`config.mk`:
```
export PLATFORM = ihp-sg13g2
export DESIGN_NAME = mdu
export DESIGN_NICKNAME = d
export VERILOG_FILES = /design/src/rtl/mdu.sv
export SDC_FILE = /design/constraint.sdc
export NUM_CORES = 1
export LEC_CHECK = 0
export CORE_UTILIZATION = 39
export CTS_CLUSTER_DIAMETER = 50
export CTS_CLUSTER_SIZE = 8
export DETAILED_ROUTE_END_ITERATION = 7
export DONT_BUFFER_PORTS = 1
export GPL_ROUTABILITY_DRIVEN = 0
export PLACE_DENSITY_LB_ADDON = 0.15
export SYNTH_ARGS = -nofsm -noshare
export SYNTH_HDL_FRONTEND = slang
export SYNTH_SLANG_ARGS = --single-unit
```
`constraint.sdc`:
```
create_clock -name clk -period 4.15 [get_ports clk]
set_input_delay 0.83 -clock clk [delete_from_list [all_inputs] [get_ports clk]]
set_output_delay 0.83 -clock clk [all_outputs]
set_load 0.01 [all_outputs]
```
`src/rtl/mdu.sv`:
```
// Iterative 32-bit multiply/divide unit holding the architectural HI/LO registers.
// Radix-2 shift-add multiply and restoring divide, 32 iterations plus one sign-fix cycle.
module mdu (
  input  logic        clk,
  input  logic        rst,
  input  logic        start,
  input  logic [1:0]  op,
  input  logic [31:0] A,
  input  logic [31:0] B,
  input  logic        we_hi,
  input  logic        we_lo,
  output logic        busy,
  output logic        done,
  output logic [31:0] hi,
  output logic [31:0] lo
);

  typedef enum logic [1:0] {IDLE, CALC, FIX} state_t;

  state_t      state, state_nxt;
  logic [4:0]  cnt;
  logic        accept;
  logic        is_div, sa, sb;
  logic [31:0] a_mag, b_mag, quo, rem;
  logic [63:0] prod;
  logic [63:0] pp;
  logic [32:0] trial;
  logic        q_bit;
  logic [31:0] rem_nxt;
  logic [31:0] a_orig;
  logic [63:0] prod_fix;
  logic [31:0] res_hi, res_lo;

  function automatic logic [31:0] neg32(input logic [31:0] x, input logic neg);
    logic signed [31:0] s;
    s = $signed(x);
    return neg ? $unsigned(-s) : x;
  endfunction

  function automatic logic [63:0] neg64(input logic [63:0] x, input logic neg);
    logic signed [63:0] s;
    s = $signed(x);
    return neg ? $unsigned(-s) : x;
  endfunction

  always_ff @(posedge clk or posedge rst) begin
    if (rst) state <= IDLE;
    else     state <= state_nxt;
  end

  always_comb begin
    state_nxt = state;
    accept    = 1'b0;
    case (state)
      IDLE: if (start) begin
        state_nxt = CALC;
        accept    = 1'b1;
      end
      CALC: if (cnt == 5'd31) state_nxt = FIX;
      FIX:  state_nxt = IDLE;
      default: state_nxt = IDLE;
    endcase
  end

  // Per-iteration datapath terms: partial product and restoring-divide trial subtract
  always_comb begin
    pp      = b_mag[cnt] ? ({32'd0, a_mag} << cnt) : 64'd0;
    trial   = {rem, quo[31]};
    q_bit   = (trial >= {1'b0, b_mag});
    rem_nxt = q_bit ? (trial[31:0] - b_mag) : trial[31:0];
  end

  // Sign correction; A is recovered from its magnitude for the divide-by-zero HI value
  always_comb begin
    a_orig   = neg32(a_mag, sa);
    prod_fix = neg64(prod, sa ^ sb);
    res_hi   = prod_fix[63:32];
    res_lo   = prod_fix[31:0];
    if (is_div) begin
      if (b_mag == 32'd0) begin
        res_hi = a_orig;
        res_lo = 32'hFFFF_FFFF;
      end else begin
        res_hi = neg32(rem, sa);
        res_lo = neg32(quo, sa ^ sb);
      end
    end
  end

  always_ff @(posedge clk or posedge rst) begin
    if (rst) begin
      cnt  <= 5'd0;
      busy <= 1'b0;
      done <= 1'b0;
      hi   <= 32'd0;
      lo   <= 32'd0;
    end else begin
      busy <= (state_nxt != IDLE);
      done <= (state == FIX);
      if (accept)              cnt <= 5'd0;
      else if (state == CALC)  cnt <= cnt + 5'd1;
      if (state == FIX) begin
        hi <= res_hi;
        lo <= res_lo;
      end else if (state == IDLE && !start) begin
        if (we_hi) hi <= A;
        if (we_lo) lo <= A;
      end
    end
  end

  always_ff @(posedge clk) begin
    if (accept) begin
      is_div <= op[1];
      sa     <= ~op[0] & A[31];
      sb     <= ~op[0] & B[31];
      a_mag  <= neg32(A, ~op[0] & A[31]);
      b_mag  <= neg32(B, ~op[0] & B[31]);
      quo    <= neg32(A, ~op[0] & A[31]);
      rem    <= 32'd0;
      prod   <= 64'd0;
    end else if (state == CALC) begin
      if (!is_div) begin
        prod <= prod + pp;
      end else begin
        rem <= rem_nxt;
        quo <= {quo[30:0], q_bit};
      end
    end
  end

endmodule

```
==> impl_metrics.json, run 1 <==
{
  "status": "finished with violations",
  "violations": "max-fanout violations",
  "final_common_cell": "buf_1",
  "antenna_found_initial": 2,
  "holdCritPathClass": "flip-flop to flip-flop",
  "synth_area_leaders": "dfrbpq_1, xnor2_1, o21ai_1",
  "fp.dieW_um": 389,
  "grt_max_degree": 17,
  "rsz0062_at_grt": "true",
  "grt_usage": 0.121,
  "crit_required_ps": 4330,
  "numCtsBuffers": 79,
  "fp.dieH_um": 389,
  "clk_latency_ps": 340,
  "timing.slew.headroom": 0.666,
  "dr_total_vias": 26499,
  "yosysTopAreaCellShare": 0.269,
  "multi_input_area_mm2": 0.0306,
  "clk_pin_slew_ps": 20,
  "fmax_ghz": 0.257,
  "cp-start-kind": "flip-flop",
  "cts_tree": "done",
  "dp_slack_ps": 104,
  "final-setup-viol-count": 0,
  "syn_area_per_cell_um2": 13.1,
  "max_stage_delay_ps": 340,
  "core_area_mm2": 0.124,
  "antenna_left": 0,
  "ys_warn_count": 1,
  "slew_viol_final": 0,
  "fin_skew_ps": 30.6,
  "cp-end-kind": "flip-flop",
  "synthCells": 3713,
  "clk_path_buf_depth": 3,
  "antenna_cells": 0,
  "postCtsHoldBufs": 0,
  "drt-initial-drc-count": 1870,
  "first_pass_iters": 5,
  "worst-path-max-fanout": 8,
  "path_class": "flip-flop to flip-flop",
  "row_count": 93,
  "cts.sinks": 268,
  "synthDistinctLibCells": 38,
  "synth-seq-cells": 268,
  "cts-root-buf": "buf_16",
  "well_tap_count": 0,
  "grt_first_pass_wirelength_um": 203000,
  "timing.hold.ws_ps": 309,
  "initial_core_util": 0.393,
  "final_layout_size_suffix_gt1_frac": 0.0632,
  "final_cell_mix": "buf_1, nor2_1, nand2_1",
  "drv_fanout": 1,
  "fp.dieArea_mm2": 0.151,
  "gr-total-overflow": 0,
  "hpwl_um": 120000,
  "final-seq-area_mm2": 0.0131,
  "cap_violations": 0,
  "nets": 4052,
  "worst-path-buf-inv": 7,
  "ys_seq_area_frac": 0.269,
  "totalWireLength_um": 143000,
  "io_pins": 137,
  "fillers": 7821,
  "crit_top_cell": "o21ai_1",
  "drc": 0,
  "synth_top_area_cell": "dfrbpq_1",
  "setup_ws_ps": 258,
  "vias_per_cell": 6.59,
  "hold_viol": 0,
  "tightest_slew_ps": 837,
  "syn_area_mm2": 0.0488,
  "cpLargestDelayFamily": "compound AO/OA/AOI/OAI gates",
  "fin_crit_ps": 3890,
  "wire_per_inst_um": 35.5,
  "arrival_ps": 4070,
  "fin_crit_sh": 0.938,
  "h-tree-depth": 4,
  "area_growth_syn_to_layout_pct": 11.9,
  "slowest_stage": "mux4_1",
  "grt_pass1_vias": 25750,
  "port_buffers": 0
}
layout make-up:
cell class | count | share of cell area
multi-input cells | 2789 | 0.561
flip-flops and latches | 268 | 0.241
clock buffers | 100 | 0.0783
repair buffers | 507 | 0.0762
tie cells | 195 | 0.0259
inverters | 141 | 0.0142
clock inverters | 22 | 0.00326
synthesized netlist by cell type (all sizes together):
master	number
mux4	70
inv	141
nor2	389
and3	20
nand2b	109
a22oi	93
nand2	373
and4	7
xor2	137
o21ai	369
xnor2	272
nand3b	24
nand3	77
and2	67
a21o	40
buf	514
a21oi	245
dfrbpq	268
tiehi	1
or2	23
or4	14
mux2	116
a221oi	74
nor2b	74
nor3	125
nand4	17
or3	14
nor4	40
through the flow:
step | TNS (ps) | cells | cell area (um^2) | util
after floorplan | 0 | 3907 | 50200 | -
after global placement | 0 | 3864 | 49500 | 0.399
after detailed placement | 0 | 3864 | 49500 | 0.399
after CTS | 0 | 3986 | 54000 | 0.435
after global routing | -55.2 | 4022 | 54600 | 0.439
final | 0 | 4022 | 54600 | 0.439
flip-flops by register name (all words and copies together) (netlist names):
signal / flops
prod: 64
a_mag: 32
b_mag: 32
hi: 32
lo: 32
quo: 32
rem: 32
cnt: 5
state: 2
busy: 1
done: 1
is_div: 1
sa: 1
sb: 1
tightest hold or removal path, cell delays in order, from the launching register on:
cell and delay [ps]:
dfrbpq_1 180, nand2_1 40, o21ai_1 40
repair_timing:
action	4_1_cts	5_1_grt
setup endpoints to repair	0	11
resized for setup	0	71
setup buffers	0	36
routing by layer:
metal	share of wire	routed length (um)	GRT usage
Metal3	0.47	66500	0.206
Metal5	0.0095	1360	0.00402
Metal2	0.48	67900	0.275
Metal4	0.049	7020	0.00368
cells by family after synthesis:
logic type             count (synthesis)  synth area share
AND/OR/NAND/NOR                     1373             0.239
buffers and inverters                655             0.105
flip-flops                           268             0.269
AO/OA/AOI/OAI                        821             0.168
XOR/XNOR                             409             0.122
multiplexers                         186            0.0979
other                                  1          0.000149
worst paths after layout:
kind | from | to | slack, ps | depth (start not counted)
setup reg to reg | cnt[3] | prod[59] | 260 | 26
hold reg to reg | rem[15] | rem[15] | 310 | 2
setup / recovery | cnt[3] | prod[59] | 260 | 26
max in group asynchronous | rst | hi[22] | 2560 | 4
min in group asynchronous | rst | lo[16] | 890 | 1
hold / removal | rem[15] | rem[15] | 310 | 2
Power of run 1 is not shown: default switching activity piles up to over one toggle a cycle in this logic, so the estimate is an artifact.
==> inputs of run 2 (changes only) <==
CORE_UTILIZATION = 55   (was 39)
==> run 2 against run 1 <==
Net effect:
- the flow now finishes without violations
- hold slack worse by 8.4 ps
- register-to-register slack lost 80 ps
- final area fell by 3.3%
- maximum frequency down 2.1%
- non-clock buffer count shrank 79
- critical path depth fell by 1
- sequential share of layout area up 0.80 points
- first-iteration DRC count grew 34%
- worst setup slack worse by 83 ps
- final cell count fell by 2.5%
- critical endpoint is now prod[62]
==> impl_metrics.json, run 2 (synthesized netlist as in run 1, its figures left out) <==
{
  "r2r_cells": 25,
  "hp-start": "rem[19]",
  "vias_per_cell": 7.01,
  "well_tap_count": 0,
  "crit_required_ps": 4320,
  "cts-root-buf": "buf_16",
  "holdCritPathClass": "flip-flop to flip-flop",
  "totalWireLength_um": 136000,
  "place_inst": 3766,
  "fin_crit_ps": 3980,
  "timing.slew.headroom": 0.604,
  "cp-start-kind": "flip-flop",
  "antenna_cells": 0,
  "port_buffers": 0,
  "grt_first_pass_wirelength_um": 197000,
  "fp.dieW_um": 333,
  "nets": 3952,
  "final_common_cell": "nor2_1",
  "cap_violations": 0,
  "grt_pass1_vias": 25532,
  "final-setup-viol-count": 0,
  "regMostFlops": "prod",
  "tightest_slew_ps": 993,
  "worst-path-max-fanout": 7,
  "core_area_mm2": 0.0876,
  "holdPathEnd": "rem[19]",
  "antenna_left": 0,
  "gr-total-overflow": 0,
  "grt_max_degree": 9,
  "fin_util": 0.603,
  "fillers": 4826,
  "cpLargestDelayFamily": "compound AO/OA/AOI/OAI gates",
  "final_cell_mix": "nor2_1, buf_1, o21ai_1",
  "h-tree-depth": 3,
  "first_pass_iters": 5,
  "row_count": 78,
  "slew_viol_final": 0,
  "reg2reg_slack_ps": 170,
  "multi_input_area_mm2": 0.0306,
  "cts_tree": "done",
  "fin_skew_ps": 9.55,
  "numCtsBuffers": 58,
  "wire_per_inst_um": 34.6,
  "fmax_ghz": 0.252,
  "max_stage_delay_ps": 330,
  "grt_usage": 0.155,
  "fin_cells": 3920,
  "final_layout_size_suffix_gt1_frac": 0.0485,
  "postCtsHoldBufs": 0,
  "r2r-end": "prod[62]",
  "dr_total_vias": 27463,
  "area_growth_syn_to_layout_pct": 8.29,
  "antenna_found_initial": 0,
  "clk_pin_slew_ps": 20,
  "hold-path-cell-count": 2,
  "drc": 0,
  "r2r_start": "cnt[1]",
  "fp.dieH_um": 333,
  "cts.sinks": 268,
  "slowest_stage": "mux4_1",
  "clk_latency_ps": 300,
  "worst-path-buf-inv": 4,
  "drv_fanout": 0,
  "drt-initial-drc-count": 2505,
  "fin_crit_sh": 0.958,
  "hpwl_um": 112000,
  "final-seq-area_mm2": 0.0131,
  "io_pins": 137,
  "arrival_ps": 4140,
  "status": "complete, no violations",
  "path_class": "flip-flop to flip-flop",
  "hold_viol": 0,
  "clk_path_buf_depth": 3,
  "fp.dieArea_mm2": 0.111,
  "largest_reg_flops": 64,
  "initial_core_util": 0.557,
  "cp-end-kind": "flip-flop"
}
==> run 2: cell types whose count changed in the layout (fill, tap and decap cells not counted), sizes merged <==
cell | previous run | this run
buf | 607 | 503
inv | 163 | 165
==> run 2: through the flow <==
stage / setup WS (ps) / cell area (um^2) / hold WS (ps) / TNS (ps)
3_5_place_dp: 52.1 / 48700 / 295 / 0
5_1_grt: -51.2 / 52800 / 328 / -111
6_report: 175 / 52800 / 300 / 0
2_1_floorplan: 561 / 50200 / 273 / 0
4_1_cts: 31.3 / 52200 / 301 / 0
3_3_place_gp: 149 / 48700 / 294 / 0
==> run 2: timing repair <==
action / in CTS / in global routing
setup buffers: 0 / 55
setup endpoints to repair: 0 / 45
resized for setup: 0 / 43
==> run 2: how the worst max path moves through the flow <==
stage          startpoint         to  slack [ps]  depth (start not counted)
3_3_place_gp      prod[0]     hi[31]         150                         20
6_report           cnt[1]   prod[62]         170                         25
4_1_cts            cnt[2]   prod[62]          30                         24
2_1_floorplan        A[0]  a_mag[31]         560                         23
5_1_grt            cnt[1]   prod[61]         -50                         26
3_5_place_dp         A[1]    quo[30]          50                         21
==> run 2: cell type report <==
| cell class | instances | area share |
|---|---|---|
| Inverter | 141 | 0.0146 |
| Sequential cell | 268 | 0.249 |
| Clock inverter | 24 | 0.00364 |
| Clock buffer | 75 | 0.0624 |
| Tie cell | 195 | 0.0268 |
| Timing Repair Buffer | 428 | 0.0636 |
| Multi-Input combinational cell | 2789 | 0.580 |
==> run 2: metal layers <==
metal / wire (um) / part of all wire / vias up / global-route usage
Metal5: 723 / 0.0053 / - / 0.00163
Metal4: 12800 / 0.095 / 59 / 0.0161
Metal3: 61200 / 0.45 / 1613 / 0.252
Metal2: 60800 / 0.45 / 12861 / 0.361
Metal1: - / - / 12930 / -
==> run 2: tightest hold or removal path, delay by kind of cell (launching register included) <==
family / cells / cell delay (ps)
simple gates: 1 / 40
flops: 1 / 190
compound gates: 1 / 40
Power of run 2 is left out for the same reason.
==> inputs of run 3 (changes only) <==
==> constraint.sdc (replaced) <==
create_clock -name clk -period 4.15 [get_ports clk]
set_input_delay 0.415 -clock clk [delete_from_list [all_inputs] [get_ports clk]]
set_output_delay 0.415 -clock clk [all_outputs]
set_load 0.01 [all_outputs]
==> run 3 against run 2 <==
Net effect:
- sequential cell count unchanged
- hold slack worse by 68 ps
- core utilization fell by 0.14 points
- global-route usage decreased by 0.22 points
- critical endpoint unchanged
==> impl_metrics.json, run 3 (synthesized netlist as in run 1, its figures left out) <==
{
  "wire_per_inst_um": 34.1,
  "cp-end-kind": "flip-flop",
  "top_layer": "Metal5",
  "max_stage_delay_ps": 270,
  "grt_usage": 0.153,
  "cp-start-kind": "flip-flop",
  "postCtsHoldBufs": 0,
  "numCtsBuffers": 61,
  "cap_violations": 0,
  "nets": 3918,
  "wl_metal2_um": 59200,
  "path_class": "flip-flop to flip-flop",
  "well_tap_count": 0,
  "status": "complete, no violations",
  "antenna_found_initial": 0,
  "wl_metal3_um": 60400,
  "clk_path_buf_depth": 3,
  "h-tree-depth": 3,
  "final-setup-viol-count": 0,
  "slew_viol_final": 0,
  "largest_reg_flops": 64,
  "fp.dieArea_mm2": 0.111,
  "fp.dieH_um": 333,
  "arrival_ps": 4140,
  "timing.hold.ws_ps": 232,
  "rsz0062_at_grt": "true",
  "holdCritPathClass": "input port to flip-flop",
  "fin_util": 0.601,
  "drc": 0,
  "final_cell_mix": "nor2_1, nand2_1, o21ai_1",
  "worst-path-max-fanout": 8,
  "crit_top_cell": "o21ai_1",
  "grt_first_pass_wirelength_um": 195000,
  "port_buffers": 0,
  "crit_required_ps": 4320,
  "cpLargestDelayFamily": "compound AO/OA/AOI/OAI gates",
  "hold_viol": 0,
  "area_growth_syn_to_layout_pct": 8.04,
  "io_pins": 137,
  "place_inst": 3759,
  "cts_tree": "done",
  "fin_crit_sh": 0.956,
  "cts-root-buf": "buf_16",
  "gr-total-overflow": 0,
  "hpwl_um": 110000,
  "drv_fanout": 0,
  "grt_max_degree": 9,
  "fmax_ghz": 0.252,
  "dpl_cell_area_mm2": 0.0486,
  "vias_per_cell": 6.98,
  "fin_crit_ps": 3970,
  "worst-path-buf-inv": 5,
  "grt_pass1_vias": 25537,
  "clk_latency_ps": 300,
  "fin_skew_ps": 9.83,
  "antenna_left": 0,
  "final_layout_size_suffix_gt1_frac": 0.0458,
  "fp.dieW_um": 333,
  "row_count": 78,
  "cts.sinks": 268,
  "multi_input_area_mm2": 0.0306,
  "antenna_cells": 0,
  "core_area_mm2": 0.0876,
  "first_pass_iters": 5,
  "initial_core_util": 0.557,
  "regMostFlops": "prod",
  "final_area_mm2": 0.0527,
  "slowest_stage": "mux4_1",
  "final-seq-area_mm2": 0.0131,
  "totalWireLength_um": 133000,
  "drt-initial-drc-count": 2600,
  "final_common_cell": "nor2_1",
  "clk_pin_slew_ps": 20,
  "timing.slew.headroom": 0.627,
  "wl_metal4_um": 12000,
  "dr_total_vias": 27145,
  "fin_cells": 3889,
  "fillers": 4777,
  "tightest_slew_ps": 937
}
## run 3: changes by cell type in the layout (fill, tap and decap cells not counted), moves of 3 or more
| cell | before | now |
|---|---|---|
| buf_2 | 37 | 30 |
| buf_8 | 15 | 9 |
| nand2_2 | 5 | 2 |
| mux2_1 | 110 | 115 |
| mux2_2 | 6 | 1 |
| nor4_1 | 29 | 32 |
| nor4_2 | 11 | 8 |
| buf_1 | 378 | 348 |
| buf_4 | 3 | 10 |
| nand2_1 | 368 | 371 |
| buf_16 | 70 | 76 |
| inv_2 | 10 | 14 |
| inv_4 | 9 | 6 |
## run 3: worst paths after layout
path / start / end / slack (ps) / cells past startpoint
hold reg to reg: a_mag[27] / a_mag[27] / 310 / 2
min in group asynchronous: rst / lo[1] / 520 / 2
setup / recovery: cnt[1] / prod[62] / 180 / 26
hold / removal: op[1] / is_div / 230 / 2
max in group asynchronous: rst / hi[19] / 2740 / 5
setup reg to reg: cnt[1] / prod[62] / 180 / 26
## run 3: final cells by class
cell class,count,area share
clock buffer,82,0.0681
clock inverter,23,0.00338
inverter,141,0.0147
multi-input combinational,2789,0.580
sequential,268,0.249
tie,195,0.0269
timing repair buffer,391,0.0572
## run 3: routing by layer
metal   GRT usage  vias up
Metal1          -    12846
Metal2      0.355    12645
Metal3      0.250     1588
Metal4     0.0139       66
Metal5    0.00332        -
## run 3: timing repair
action	in CTS	in global routing
gates resized for setup	0	25
endpoints found under the setup margin	0	27
setup buffers	0	25
## run 3: stage by stage
stage | worst slack (ps) | TNS, ps
floorplan | 696 | 0
global placement | 185 | 0
detailed placement | 141 | 0
CTS | 70.0 | 0
global route | -42.4 | -136
finish | 182 | 0
Power of run 3 is left out for the same reason.
